<file path="src/rtl/sh_mem_pkg.sv">
// Shared types for the single-port RAM arbiter: arbiter states, port ids
// and the request bundle layout.
package sh_mem_pkg;

  localparam int ADDR_W = 8;
  localparam int DATA_W = 32;

  typedef enum logic [1:0] {
    IDLE   = 2'd0,
    LOCK_A = 2'd1,
    LOCK_B = 2'd2
  } arb_state_e;

  typedef enum logic {
    PORT_A = 1'b0,
    PORT_B = 1'b1
  } port_id_e;

  typedef struct packed {
    logic              we;
    logic              lock;
    logic [ADDR_W-1:0] addr;
    logic [DATA_W-1:0] wdata;
  } mem_req_t;

endpackage

</file>
<file path="src/rtl/spram_port_arbiter.sv">
// Two-port arbiter in front of one single-port RAM (A = fetch, B = data).
// One grant per cycle, locked sequences for atomic read-modify-write, and a
// lock timer that force-releases a stuck lock.
// Optional feature macro: SPRAM_ARB_ROUND_ROBIN_EN (round-robin on contention;
// otherwise B has fixed priority).
module spram_port_arbiter
  import sh_mem_pkg::*;
#(
  parameter int ADDR_WIDTH      = 8,
  parameter int DATA_WIDTH      = 32,
  parameter int MAX_LOCK_CYCLES = 16
) (
  input  logic                  clk,
  input  logic                  rst_n,
  input  logic                  a_req_valid,
  output logic                  a_req_ready,
  input  logic                  a_req_we,
  input  logic                  a_req_lock,
  input  logic [ADDR_WIDTH-1:0] a_req_addr,
  input  logic [DATA_WIDTH-1:0] a_req_wdata,
  output logic                  a_rsp_valid,
  output logic [DATA_WIDTH-1:0] a_rsp_rdata,
  input  logic                  b_req_valid,
  output logic                  b_req_ready,
  input  logic                  b_req_we,
  input  logic                  b_req_lock,
  input  logic [ADDR_WIDTH-1:0] b_req_addr,
  input  logic [DATA_WIDTH-1:0] b_req_wdata,
  output logic                  b_rsp_valid,
  output logic [DATA_WIDTH-1:0] b_rsp_rdata,
  output logic                  mem_en,
  output logic                  mem_we,
  output logic [ADDR_WIDTH-1:0] mem_addr,
  output logic [DATA_WIDTH-1:0] mem_wdata,
  input  logic [DATA_WIDTH-1:0] mem_rdata,
  output logic                  lock_err
);

  localparam int CNT_W = (MAX_LOCK_CYCLES > 2) ? $clog2(MAX_LOCK_CYCLES) : 1;
  localparam logic [CNT_W-1:0] CNT_LAST = CNT_W'(MAX_LOCK_CYCLES - 1);

  arb_state_e       state;
  port_id_e         last_grant;
  logic [CNT_W-1:0] lock_cnt;
  logic             own_lock;
  logic             lock_expire;

  // Ready is only raised toward a valid requester, so ready == handshake.
  // Grant pick: the lock owner exclusively, otherwise arbitrate on contention.
  always_comb begin
    a_req_ready = 1'b0;
    b_req_ready = 1'b0;
    unique case (state)
      LOCK_A: a_req_ready = a_req_valid;
      LOCK_B: b_req_ready = b_req_valid;
      default: begin
        if (a_req_valid && b_req_valid) begin
`ifdef SPRAM_ARB_ROUND_ROBIN_EN
          if (last_grant == PORT_B) a_req_ready = 1'b1;
          else                      b_req_ready = 1'b1;
`else
          b_req_ready = 1'b1;
`endif
        end else begin
          a_req_ready = a_req_valid;
          b_req_ready = b_req_valid;
        end
      end
    endcase
  end

  // RAM bus mux: granted port's fields, all-zero when idle.
  always_comb begin
    mem_en    = a_req_ready | b_req_ready;
    mem_we    = 1'b0;
    mem_addr  = '0;
    mem_wdata = '0;
    if (a_req_ready) begin
      mem_we    = a_req_we;
      mem_addr  = a_req_addr;
      mem_wdata = a_req_wdata;
    end else if (b_req_ready) begin
      mem_we    = b_req_we;
      mem_addr  = b_req_addr;
      mem_wdata = b_req_wdata;
    end
  end

  assign own_lock    = (state == LOCK_A) ? a_req_lock : b_req_lock;
  assign lock_expire = (lock_cnt == CNT_LAST);

  // Lock FSM, lock timer and last-grant tracking.
  always_ff @(posedge clk or negedge rst_n) begin
    if (!rst_n) begin
      state      <= IDLE;
      last_grant <= PORT_B;
      lock_cnt   <= '0;
      lock_err   <= 1'b0;
    end else begin
      lock_err <= 1'b0;
      if (a_req_ready)      last_grant <= PORT_A;
      else if (b_req_ready) last_grant <= PORT_B;
      unique case (state)
        LOCK_A, LOCK_B: begin
          // Only the owner can handshake here; a lock=0 access ends the
          // sequence, otherwise the timer may force the release.
          if ((a_req_ready || b_req_ready) && !own_lock) begin
            state <= IDLE;
          end else if (lock_expire) begin
            state    <= IDLE;
            lock_err <= 1'b1;
          end else begin
            lock_cnt <= lock_cnt + 1'b1;
          end
        end
        default: begin
          if (a_req_ready && a_req_lock) begin
            state    <= LOCK_A;
            lock_cnt <= '0;
          end else if (b_req_ready && b_req_lock) begin
            state    <= LOCK_B;
            lock_cnt <= '0;
          end
        end
      endcase
    end
  end

  // Response registers: pulse one cycle after the handshake, data = RAM
  // contents seen during the handshake (old data for writes), held otherwise.
  always_ff @(posedge clk or negedge rst_n) begin
    if (!rst_n) begin
      a_rsp_valid <= 1'b0;
      b_rsp_valid <= 1'b0;
      a_rsp_rdata <= '0;
      b_rsp_rdata <= '0;
    end else begin
      a_rsp_valid <= a_req_ready;
      b_rsp_valid <= b_req_ready;
      if (a_req_ready) a_rsp_rdata <= mem_rdata;
      if (b_req_ready) b_rsp_rdata <= mem_rdata;
    end
  end

endmodule
</file>
<file path="config.mk">
export PLATFORM = ihp-sg13g2
export DESIGN_NAME = spram_port_arbiter
export DESIGN_NICKNAME = d
export VERILOG_FILES = /design/src/rtl/sh_mem_pkg.sv /design/src/rtl/spram_port_arbiter.sv
export SDC_FILE = /design/constraint.sdc
export NUM_CORES = 1
export LEC_CHECK = 0
export ABC_AREA = 0
export BUFFER_PORTS_ARGS = -buffer_cell sg13g2_buf_1
export CAP_MARGIN = 20
export CELL_PAD_IN_SITES_DETAIL_PLACEMENT = 0
export CELL_PAD_IN_SITES_GLOBAL_PLACEMENT = 1
export CORE_ASPECT_RATIO = 1.5
export CORE_MARGIN = 25
export CORE_UTILIZATION = 31
export CTS_CLUSTER_SIZE = 5
export DETAILED_ROUTE_END_ITERATION = 10
export HOLD_SLACK_MARGIN = 0.05
export PLACE_DENSITY = 0.78
export SETUP_SLACK_MARGIN = 0.2
export SLEW_MARGIN = 10
export SYNTH_ARGS = -nofsm -noshare
export SYNTH_HDL_FRONTEND = slang
export SYNTH_SLANG_ARGS = --single-unit
</file>
<file path="constraint.sdc">
create_clock -name clk -period 1.2 [get_ports clk]
set_clock_uncertainty 0.2 [all_clocks]
set_input_delay 0.12 -clock clk [delete_from_list [all_inputs] [get_ports clk]]
set_output_delay 0.12 -clock clk [all_outputs]
set_load 0.02 [all_outputs]
</file>
Yosys cells after proc, flatten, opt, wreduce, memory -nomap -nowiden
Cells that the tools add are included.
W data, S select, Z words.
- mux-type cells: 24
- equal/unequal tests: 6
- bitwise gates (word level): 1
- reductions and logical operators: 10
- add/subtract/negate cells: 1
- operators with widths (kind ; number):
    $mux W32 ; 2
    $mux W4 ; 5
    $mux W8 ; 2
    $mux W2 ; 5
    $mux W1 ; 8
    $add A4 B1 Y4 const B ; 1
    $eq A4 B4 Y1 const B ; 1
    $logic_and A1 B1 Y1 ; 4
    $ne A2 B2 Y1 const B ; 2
    $pmux W1 S2 ; 2
    $ne A3 B3 Y1 const B ; 1
    $reduce_and A3 Y1 ; 1
    $reduce_bool A3 Y1 ; 1
    $eq A2 B1 Y1 const B ; 1
    $eq A2 B2 Y1 const B ; 1
    $reduce_and A2 Y1 ; 1
    $reduce_or A2 Y1 ; 1
    $logic_not A1 Y1 ; 1
    $logic_or A1 B1 Y1 ; 1
    $or A1 B1 Y1 ; 1
- word-level logic and storage cells: 49
- register bits after elaboration: 73
- input bits: 120

Longest topological paths before layout
Gate-level depths: netlist of run 1.
- word-level depth: 7
- depth in mapped cells: 9
- gate-level depth less buffers: 5

Least setup slack after synthesis of run 1
Ideal clock, no wire load.
- kind: flip-flop to output port
- start: register state[1]
- end: output port mem_wdata[16]
- setup slack: -0.008 ns
- required time: 0.880 ns
- path buffers: 3
- stages on the path, launching flop included: 8
- arrival time: 0.888 ns
- cell sequence: dfrbpq_1 > nand2b_2 > and2_1 > buf_1 > buf_8 > buf_4 > a22oi_1 > inv_1
- word-level cells in the longest chain between the ends: 4
- ends and longest elaborated chain (item ; RTL line ; RTL):
    start: declaration ; spram_port_arbiter.sv:42 ; arb_state_e state;
    start signal: assignment ; spram_port_arbiter.sv:95 ; state <= IDLE;
    start signal: assignment ; spram_port_arbiter.sv:108 ; state <= IDLE;
    start signal: assignment ; spram_port_arbiter.sv:110 ; state <= IDLE;
    $eq A2 B2 Y1 or $eq A2 B1 Y1 (tied branches) ; spram_port_arbiter.sv:53 ; unique case (state)
    $pmux W1 S2 (*) ; spram_port_arbiter.sv:53 ;
    net b_req_ready ; spram_port_arbiter.sv:24 ; output logic b_req_ready,
    $mux W32 (*) ; spram_port_arbiter.sv:82 ; end else if (b_req_ready) begin
    $mux W32 (*) ; spram_port_arbiter.sv:78 ; if (a_req_ready) begin
    end: declaration ; spram_port_arbiter.sv:34 ; output logic [DATA_WIDTH-1:0] mem_wdata,
Mark *: on every way through the listed nets, which the timed path passes. The rest lies on a longest branch.

Final worst setup path of run 1
- start: register state[0]
- end: output port mem_wdata[18]
- word-level cells in the longest chain between the ends: 4
- ends and longest elaborated chain (item ; RTL line):
    $eq A2 B2 Y1 or $eq A2 B1 Y1 (tied branches) ; spram_port_arbiter.sv:53
    $pmux W1 S2 ; spram_port_arbiter.sv:53
    $mux W32 ; spram_port_arbiter.sv:82
    $mux W32 (*) ; spram_port_arbiter.sv:78
Mark *: on every way between the ends. The rest lies on a longest branch, timed or not.

==> results of run 1 <==
[cell usage after synthesis (2+ instances only)]
master / number
and2_1: 4
nor2_1: 5
nor2b_1: 2
a21oi_1: 8
nand2b_1: 2
nand3b_1: 3
o21ai_1: 6
a22oi_1: 42
mux2_1: 64
nand2_1: 3
inv_1: 47
buf_8: 11
a221oi_1: 4
buf_4: 5
dfrbpq_1: 73
nand3_1: 2
[flip-flops by register name (all words and copies together) (netlist names)]
signal / flops
a_rsp_rdata: 32
b_rsp_rdata: 32
lock_cnt: 4
state: 2
a_rsp_valid: 1
b_rsp_valid: 1
lock_err: 1
[per-stage QoR]
step | util [%] | power, mW | setup WS, ps | setup TNS, ps
global route | 56.7 | 14.4 | -427 | -22720
CTS | 55.8 | 13.6 | -372 | -17350
finish | 56.7 | 13.8 | -359 | -18030
detailed placement | 43.0 | 9.51 | -233 | -13030
global placement | 43.0 | 9.42 | -200 | -11050
floorplan | - | 8.01 | 51.2 | 0
[final cells by class]
cell class,instances,area [µm²],share of cell area [%]
clock buffers,25,807,7.24
clock inverters,7,38.1,0.341
inverters,48,337,3.02
multi-input cells,152,2100,18.8
flip-flops and latches,73,3590,32.1
repair buffers,348,4290,38.5
[cell families after synthesis]
group | Yosys count
flip-flops | 73
buffers and inverters | 67
AO/OA/AOI/OAI | 61
AND/OR/NAND/NOR | 27
multiplexers | 64
[critical path, stage by stage (launching register included)]
cell and delay, ps:
dfrbpq_2 200, nor2b_1 40, o21ai_1 80, and2_2 210, buf_4 160, a22oi_1 100
inv_2 50, buf_1 120
[routing by layer]
| metal | vias to the layer above | routed length [µm] |
|---|---|---|
| Metal4 | 0 | 137 |
| Metal2 | 1682 | 11000 |
| Metal3 | 42 | 10200 |
| Metal1 | 1797 | - |
| Metal5 | - | 0 |
[power by group]
part / switching [mW] / total [mW] / internal, mW
Sequential: 0.397 / 5.25 / 4.86
Combinational: 2.62 / 5.59 / 2.97
Clock: 0.855 / 2.94 / 2.08
Total: 3.87 / 13.8 / 9.91
[worst paths after layout]
path                                        startpoint                          end  slack [ps]  cells past startpoint
max                               state[0]$_DFFE_PN0P_                mem_wdata[18]        -360                      7
min                                         b_req_lock           lock_err$_DFF_PN0_          20                      5
max reg2reg                       state[0]$_DFFE_PN0P_  a_rsp_rdata[22]$_DFFE_PN0P_        -250                     10
min reg2reg                b_rsp_rdata[10]$_DFFE_PN0P_  b_rsp_rdata[10]$_DFFE_PN0P_         110                      1
max in group asynchronous                        rst_n  b_rsp_rdata[10]$_DFFE_PN0P_         280                      3
min in group asynchronous                        rst_n   a_rsp_rdata[6]$_DFFE_PN0P_          80                      2
[what timing repair did]
item,CTS,global route
pin swaps,23,14
resized for setup,111,19
setup endpoints to repair,116,117
endpoints found under the hold margin,69,2
setup buffers,13,5
==> reports/results.tsv, run 1 <==
metric	value	unit
status	finished, violations left	
failed_checks	fanout limit, setup timing	
numPortBuffers	230	
synth_cell_types	27	
cts_sinks	73	
cp.arrival	1240	ps
synth.largest_area_cell	dfrbpq_1	
drv_fanout	1	
cts_buffers	17	
period_share	130	%
cap_violations	0	
fmax	0.641	GHz
synth_cells	292	
grt_pass1_vias	3666	
die_area	0.0374	mm²
setup_viol	83	
ys_warn_count	1	
synth_nets	412	
max_slew_margin	91.2	%
track_usage	7.50	%
placed_cells	567	
rows	45	
synth_top_cell_area_share	56.7	%
p_leak	668	nW
hold_buffers	36	
powerDensity	1240	mW/mm²
routed_wl	21400	µm
path_max_fanout	8	
cts_root_buf	buf_8	
avgSynthCellArea	21.6	µm²
use_metal4	0	%
fp.coreArea	0.0197	mm²
post-route-drc-count	0	
cts_tree	done	
clkLatencyLatePin	290	ps
synth_comb_area_leader	multiplexers	
finalWorstSetupSlack	-359	ps
via_per_inst	5.39	
slew_violations	0	
gp_congestion	0.634	
grt_max_degree	17	
syn-cell-area	0.00631	mm²
well_tap_count	0	
nNetsFinal	760	
layout-drive-gt1-share	24.0	%
synth-seq-area-share	56.7	%
layout_common_cells	buf_1, dfrbpq_1, mux2_1	
initial_core_util	32.1	%
whs	16.6	ps
io_pins	231	
layout-area-overhead-vs-synth	76.8	%
synth_seq_cells	73	
antenna_found_initial	0	
hold_path_class	in2reg	
ys.flop_type	dfrbpq_1	
grt_use_metal3	12.6	%
tightest_slew	219	ps
cts.path.max_buffers	2	
crit_path_end_kind	output port	
cts_max_level	4	
cp-start-kind	register	
post-route-min-period	1560	ps
wl_per_cell	32.8	µm
synthMuxAreaShare	18.4	%
vdd.ir_drop.worst	27900	µV
ant_nets	0	
final_common_cell	buf_1	
nFillCells	967	
drtPass1Iterations	4	
grt.busiest_layer	Metal2	
rsz0062_at_grt	yes	
placed_cell_area	0.00846	mm²
final_cell_area	0.0112	mm²
clk_pin_slew	30	ps
final_cells	653	
synthXorXnorAreaFrac	0	%
overflow	0	
dp_hpwl	16200	µm
die-width	166	µm
crit_type	reg2out	
die_y	225	µm
synth-simple-area-share	4.14	%
synth-compound-area-share	10.4	%
antenna_cells	0	
vias	3521	
worstPathRequired	880	ps
grt_pass1_wl	30400	µm
drt_iter0_markers	152	
finalHoldViolCount	0	
metal2_usage	18.0	%
synth.area.top_cells	dfrbpq_1, mux2_1, a22oi_1, buf_8, inv_1	
Note: power is estimated with default switching activity, not from simulation.
==> run 2, diff against run 1 <==
--- a/config.mk
+++ b/config.mk
@@ -11,7 +11,7 @@
 export CELL_PAD_IN_SITES_DETAIL_PLACEMENT = 0
 export CELL_PAD_IN_SITES_GLOBAL_PLACEMENT = 1
 export CORE_ASPECT_RATIO = 1.5
-export CORE_MARGIN = 25
+export CORE_MARGIN = 24
 export CORE_UTILIZATION = 31
 export CTS_CLUSTER_SIZE = 5
 export DETAILED_ROUTE_END_ITERATION = 10
==> constraint.sdc (replaced) <==
create_clock -name clk -period 1.2 [get_ports clk]
set_clock_uncertainty 0.2 [all_clocks]
set_input_delay 0.12 -clock clk [delete_from_list [all_inputs] [get_ports clk]]
set_output_delay 0.12 -clock clk [all_outputs]
set_load 0.1 [all_outputs]
==> reports/results.tsv, run 2 (same netlist as run 1, synthesis figures left out) <==
metric	value	unit
io_pins	231	
finalHoldViolCount	0	
grt_max_degree	17	
grt_pass1_vias	3740	
cts.path.max_buffers	2	
drv_fanout	1	
nNetsFinal	760	
fin_util	68.2	%
endpoint	mem_wdata[15]	
slew_violations	0	
p_leak	609	nW
placed_cells	562	
reg2regPathDepth	9	
final_common_cell	buf_1	
tightest_slew	239	ps
dp_hpwl	17700	µm
finalWorstSetupSlack	-346	ps
drt_iter0_markers	225	
period_share	129	%
pre_cts_ws	-126	ps
fp.coreArea	0.0198	mm²
routed_wl	26300	µm
wl_per_cell	40.3	µm
nFillCells	796	
worstPathRequired	880	ps
wl_metal4	1310	µm
antenna_found_initial	0	
fmax	0.647	GHz
vias	3849	
cts_root_buf	buf_8	
post-route-min-period	1550	ps
hold_path_class	in2reg	
post-route-drc-count	0	
clkLatencyLatePin	280	ps
cp.arrival	1230	ps
crit_path_end_kind	output port	
reg.largest.list	a_rsp_rdata (32), b_rsp_rdata (32), lock_cnt (4)	
cts_sinks	73	
gp_congestion	0.629	
setup_viol	87	
drt-metal2-wl	16200	µm
top_layer	Metal4	
crit_start	state[1]$_DFFE_PN0P_	
layout_common_cells	buf_1, buf_8, buf_16	
layout-drive-gt1-share	37.7	%
cp-start-kind	register	
powerDensity	1590	mW/mm²
die-width	164	µm
whs_path_depth	6	
r2r_slack	-180	ps
via_per_inst	5.90	
overflow	0	
regToRegStartpoint	state[0]$_DFFE_PN0P_	
final_cells	652	
dr_wl_metal3	8710	µm
layout-area-overhead-vs-synth	114	%
ant_nets	0	
multi_input_area	0.00213	mm²
grt_pass1_wl	33400	µm
die_area	0.0366	mm²
well_tap_count	0	
cts_tree	done	
failed_checks	fanout limit, setup timing	
cts_buffers	17	
drtPass1Iterations	5	
max_slew_margin	90.5	%
initial_core_util	31.9	%
crit_type	reg2out	
clk_pin_slew	30	ps
die_y	223	µm
status	finished, violations left	
rr_endpoint	a_rsp_rdata[5]$_DFFE_PN0P_	
rows	45	
antenna_cells	0	
seqCellArea	0.00359	mm²
rsz0062_at_grt	yes	
vdd.ir_drop.worst	16300	µV
track_usage	8.69	%
cap_violations	0	
path_max_fanout	7	
numPortBuffers	230	
cts_max_level	4	
[run 2: changes by cell type in the layout (fill, tap and decap cells not counted), sizes merged]
| cell | delta |
|---|---|
| buf | -1 |
[run 2: cell type report]
| type | count | area share, % |
|---|---|---|
| Timing Repair Buffer | 348 | 47.7 |
| Sequential cell | 73 | 26.7 |
| Multi-Input combinational cell | 152 | 15.8 |
| Clock buffer | 24 | 5.94 |
| Inverter | 48 | 3.61 |
| Clock inverter | 7 | 0.283 |
[run 2: worst min-delay path by stage]
stage | startpoint | endpoint | slack (ps)
final | b_req_lock | state[1]$_DFFE_PN0P_ | 20
after global routing | a_req_lock | lock_cnt[0]$_DFFE_PN0P_ | 40
after CTS | b_req_lock | state[1]$_DFFE_PN0P_ | -2
after detailed placement | lock_cnt[2]$_DFFE_PN0P_ | lock_cnt[2]$_DFFE_PN0P_ | 110
after global placement | lock_cnt[2]$_DFFE_PN0P_ | lock_cnt[2]$_DFFE_PN0P_ | 100
after floorplan | rst_n | a_rsp_rdata[0]$_DFFE_PN0P_ | 20
[run 2: per-stage QoR]
stage | power [mW] | cell area [µm²] | hold WS [ps] | TNS (ps)
detailed placement | 14.9 | 9400 | 105 | -7870
CTS | 20.0 | 12600 | -2.22 | -13440
global route | 21.9 | 13500 | 41.3 | -21630
finish | 21.4 | 13500 | 23.7 | -14990
floorplan | 12.5 | 6760 | 17.0 | -1490
global placement | 14.8 | 9400 | 98.6 | -6160
[run 2: power by group]
part / internal, mW / switching, mW
combinational: 5.57 / 7.29
clock: 2.07 / 0.897
sequential: 4.87 / 0.670
total: 12.5 / 8.85
[run 2: timing repair]
action | in CTS | in global routing
resized for setup | 157 | 81
endpoints found under the setup margin | 184 | 214
hold buffers | 35 | 2
setup buffers | 12 | 11
hold endpoints to repair | 74 | 4
pin swaps | 28 | 28
[run 2: critical path: stages, from the launching register on]
cell      delay [ps]
dfrbpq_2         180
nand2b_2         100
and2_2           130
buf_8            110
buf_2             90
a22oi_1          160
inv_4             70
buf_16           100
[run 2: per-layer routing]
metal / GRT usage [%] / vias up
Metal1: - / 1793
Metal2: 25.6 / 1896
Metal3: 10.3 / 160
Metal4: 0.693 / 0
Metal5: 0 / -
==> run 3, diff against run 2 <==
--- a/config.mk
+++ b/config.mk
@@ -12,11 +12,12 @@
 export CELL_PAD_IN_SITES_GLOBAL_PLACEMENT = 1
 export CORE_ASPECT_RATIO = 1.5
 export CORE_MARGIN = 24
-export CORE_UTILIZATION = 31
+export CORE_UTILIZATION = 32
+export CTS_BUF_LIST = sg13g2_buf_8
 export CTS_CLUSTER_SIZE = 5
 export DETAILED_ROUTE_END_ITERATION = 10
 export HOLD_SLACK_MARGIN = 0.05
-export PLACE_DENSITY = 0.78
+export PLACE_DENSITY = 0.8
 export SETUP_SLACK_MARGIN = 0.2
 export SLEW_MARGIN = 10
 export SYNTH_ARGS = -nofsm -noshare
==> reports/results.tsv, run 3 (same netlist as run 1, synthesis figures left out) <==
metric	value	unit
cts_sinks	73	
track_usage	8.40	%
cts_tree	done	
reg.largest.list	a_rsp_rdata (32), b_rsp_rdata (32), lock_cnt (4)	
wl_metal4	193	µm
cts_max_level	4	
failed_checks	fanout limit, setup timing	
endpoint	mem_wdata[24]	
die_area	0.0358	mm²
routed_wl	22700	µm
p_leak	593	nW
antenna_cells	0	
cp-start-kind	register	
setup_viol	74	
slew_violations	0	
drtPass1Iterations	4	
cp.arrival	1190	ps
crit_cells	7	
dp_hpwl	16700	µm
reg2regPathDepth	9	
final_common_cell	buf_1	
cap_violations	0	
die-width	163	µm
max_slew_margin	91.0	%
powerDensity	1510	mW/mm²
r2r_slack	-80	ps
status	finished, violations left	
crit_path_frequent_cell	buf_16	
hold_path_class	in2reg	
hold_buffers	34	
layout-drive-gt1-share	38.0	%
grt.busiest_layer	Metal2	
finalHoldViolCount	0	
cts_buffers	17	
initial_core_util	33.2	%
grt_pass1_vias	3753	
grt_max_degree	17	
rsz0062_at_grt	yes	
overflow	0	
cts_root_buf	buf_8	
placed_cells	563	
drv_fanout	1	
ant_nets	0	
io_pins	231	
layout_common_cells	buf_1, dfrbpq_1, mux2_1	
gp_congestion	0.627	
regToRegStartpoint	state[0]$_DFFE_PN0P_	
final_cells	652	
metal2_usage	22.1	%
antenna_found_initial	0	
grt_pass1_wl	32000	µm
slowest_delay	190	ps
rr_endpoint	lock_cnt[2]$_DFFE_PN0P_	
wl_per_cell	34.9	µm
clk_pin_slew	30	ps
crit_start	state[1]$_DFFE_PN0P_	
fmax	0.664	GHz
well_tap_count	0	
die_y	220	µm
clkLatencyLatePin	230	ps
via_per_inst	5.43	
worstPathRequired	880	ps
min_from	a_req_valid	
drt-metal2-wl	12700	µm
use_metal4	0	%
crit_chain	nand2b_2, and2_2, buf_8, buf_16, a22oi_1, inv_4, buf_16	
dr_wl_metal3	9850	µm
rows	44	
finalWorstSetupSlack	-306	ps
nNetsFinal	759	
fp.coreArea	0.0190	mm²
cp_slowest_cell	dfrbpq_2	
vias	3543	
crit_type	reg2out	
post-route-min-period	1510	ps
whs_path_depth	3	
drt_iter0_markers	186	
crit_family	buffers and inverters	
grt_use_metal3	12.5	%
tightest_slew	227	ps
post-route-drc-count	0	
pre_cts_ws	-321	ps
cts.path.max_buffers	2	
numPortBuffers	230	
layout-area-overhead-vs-synth	98.8	%
crit_path_end_kind	output port	
path_max_fanout	7	
vdd.ir_drop.worst	31500	µV
period_share	125	%
path_buf_inv	4	
## run 3: worst min path at each step
stage                                      end  slack (ps)
global route             a_rsp_valid$_DFF_PN0_          40
global placement       lock_cnt[2]$_DFFE_PN0P_          90
finish                   a_rsp_valid$_DFF_PN0_          30
CTS                       state[0]$_DFFE_PN0P_          10
detailed placement     lock_cnt[2]$_DFFE_PN0P_         100
floorplan           a_rsp_rdata[0]$_DFFE_PN0P_          20
## run 3: metal layers
metal   part of all wire [%]  up-vias
Metal3                    43       41
Metal1                     -     1800
Metal5                     0        -
Metal4                  0.85        0
Metal2                    56     1702
## run 3: worst register-to-register path: cells and delay by family (launching register included)
kind / cells / stage delay (ps)
AO/OA/AOI/OAI: 2 / 180
AND/OR/NAND/NOR: 3 / 250
flip-flops: 1 / 210
buffers and inverters: 4 / 320
## run 3: report_power, final
| part | total [mW] | internal (mW) | switching (mW) |
|---|---|---|---|
| clock | 1.76 | 1.07 | 0.694 |
| sequential | 5.31 | 4.86 | 0.458 |
| combinational | 11.8 | 4.64 | 7.19 |
| total | 18.9 | 10.6 | 8.34 |
## run 3: area by class of cell
| class | count | area, µm² |
|---|---|---|
| fillers | 788 | 6460 |
| repair buffers | 347 | 5860 |
| flip-flops and latches | 73 | 3590 |
| multi-input cells | 152 | 2130 |
| inverters | 48 | 486 |
| clock buffers | 17 | 401 |
| clock inverters | 15 | 81.6 |
## run 3: metrics by stage
stage	TNS [ps]	cell area, µm²	hold WS, ps	utilization, %	total power, mW
finish	-12360	12500	34.0	66.0	18.9
floorplan	-1490	6760	17.0	-	12.5
CTS	-13050	12000	13.7	62.9	18.2
detailed placement	-10750	9390	101	49.4	14.9
global placement	-8450	9380	94.4	49.4	14.8
global route	-18030	12500	39.6	66.0	19.5
## run 3: what timing repair did
action                                  4_1_cts  5_1_grt
pin swaps                                    30        8
resized for setup                           102       74
endpoints found under the hold margin        72        2
endpoints found under the setup margin      116      161
setup buffers                                15        8
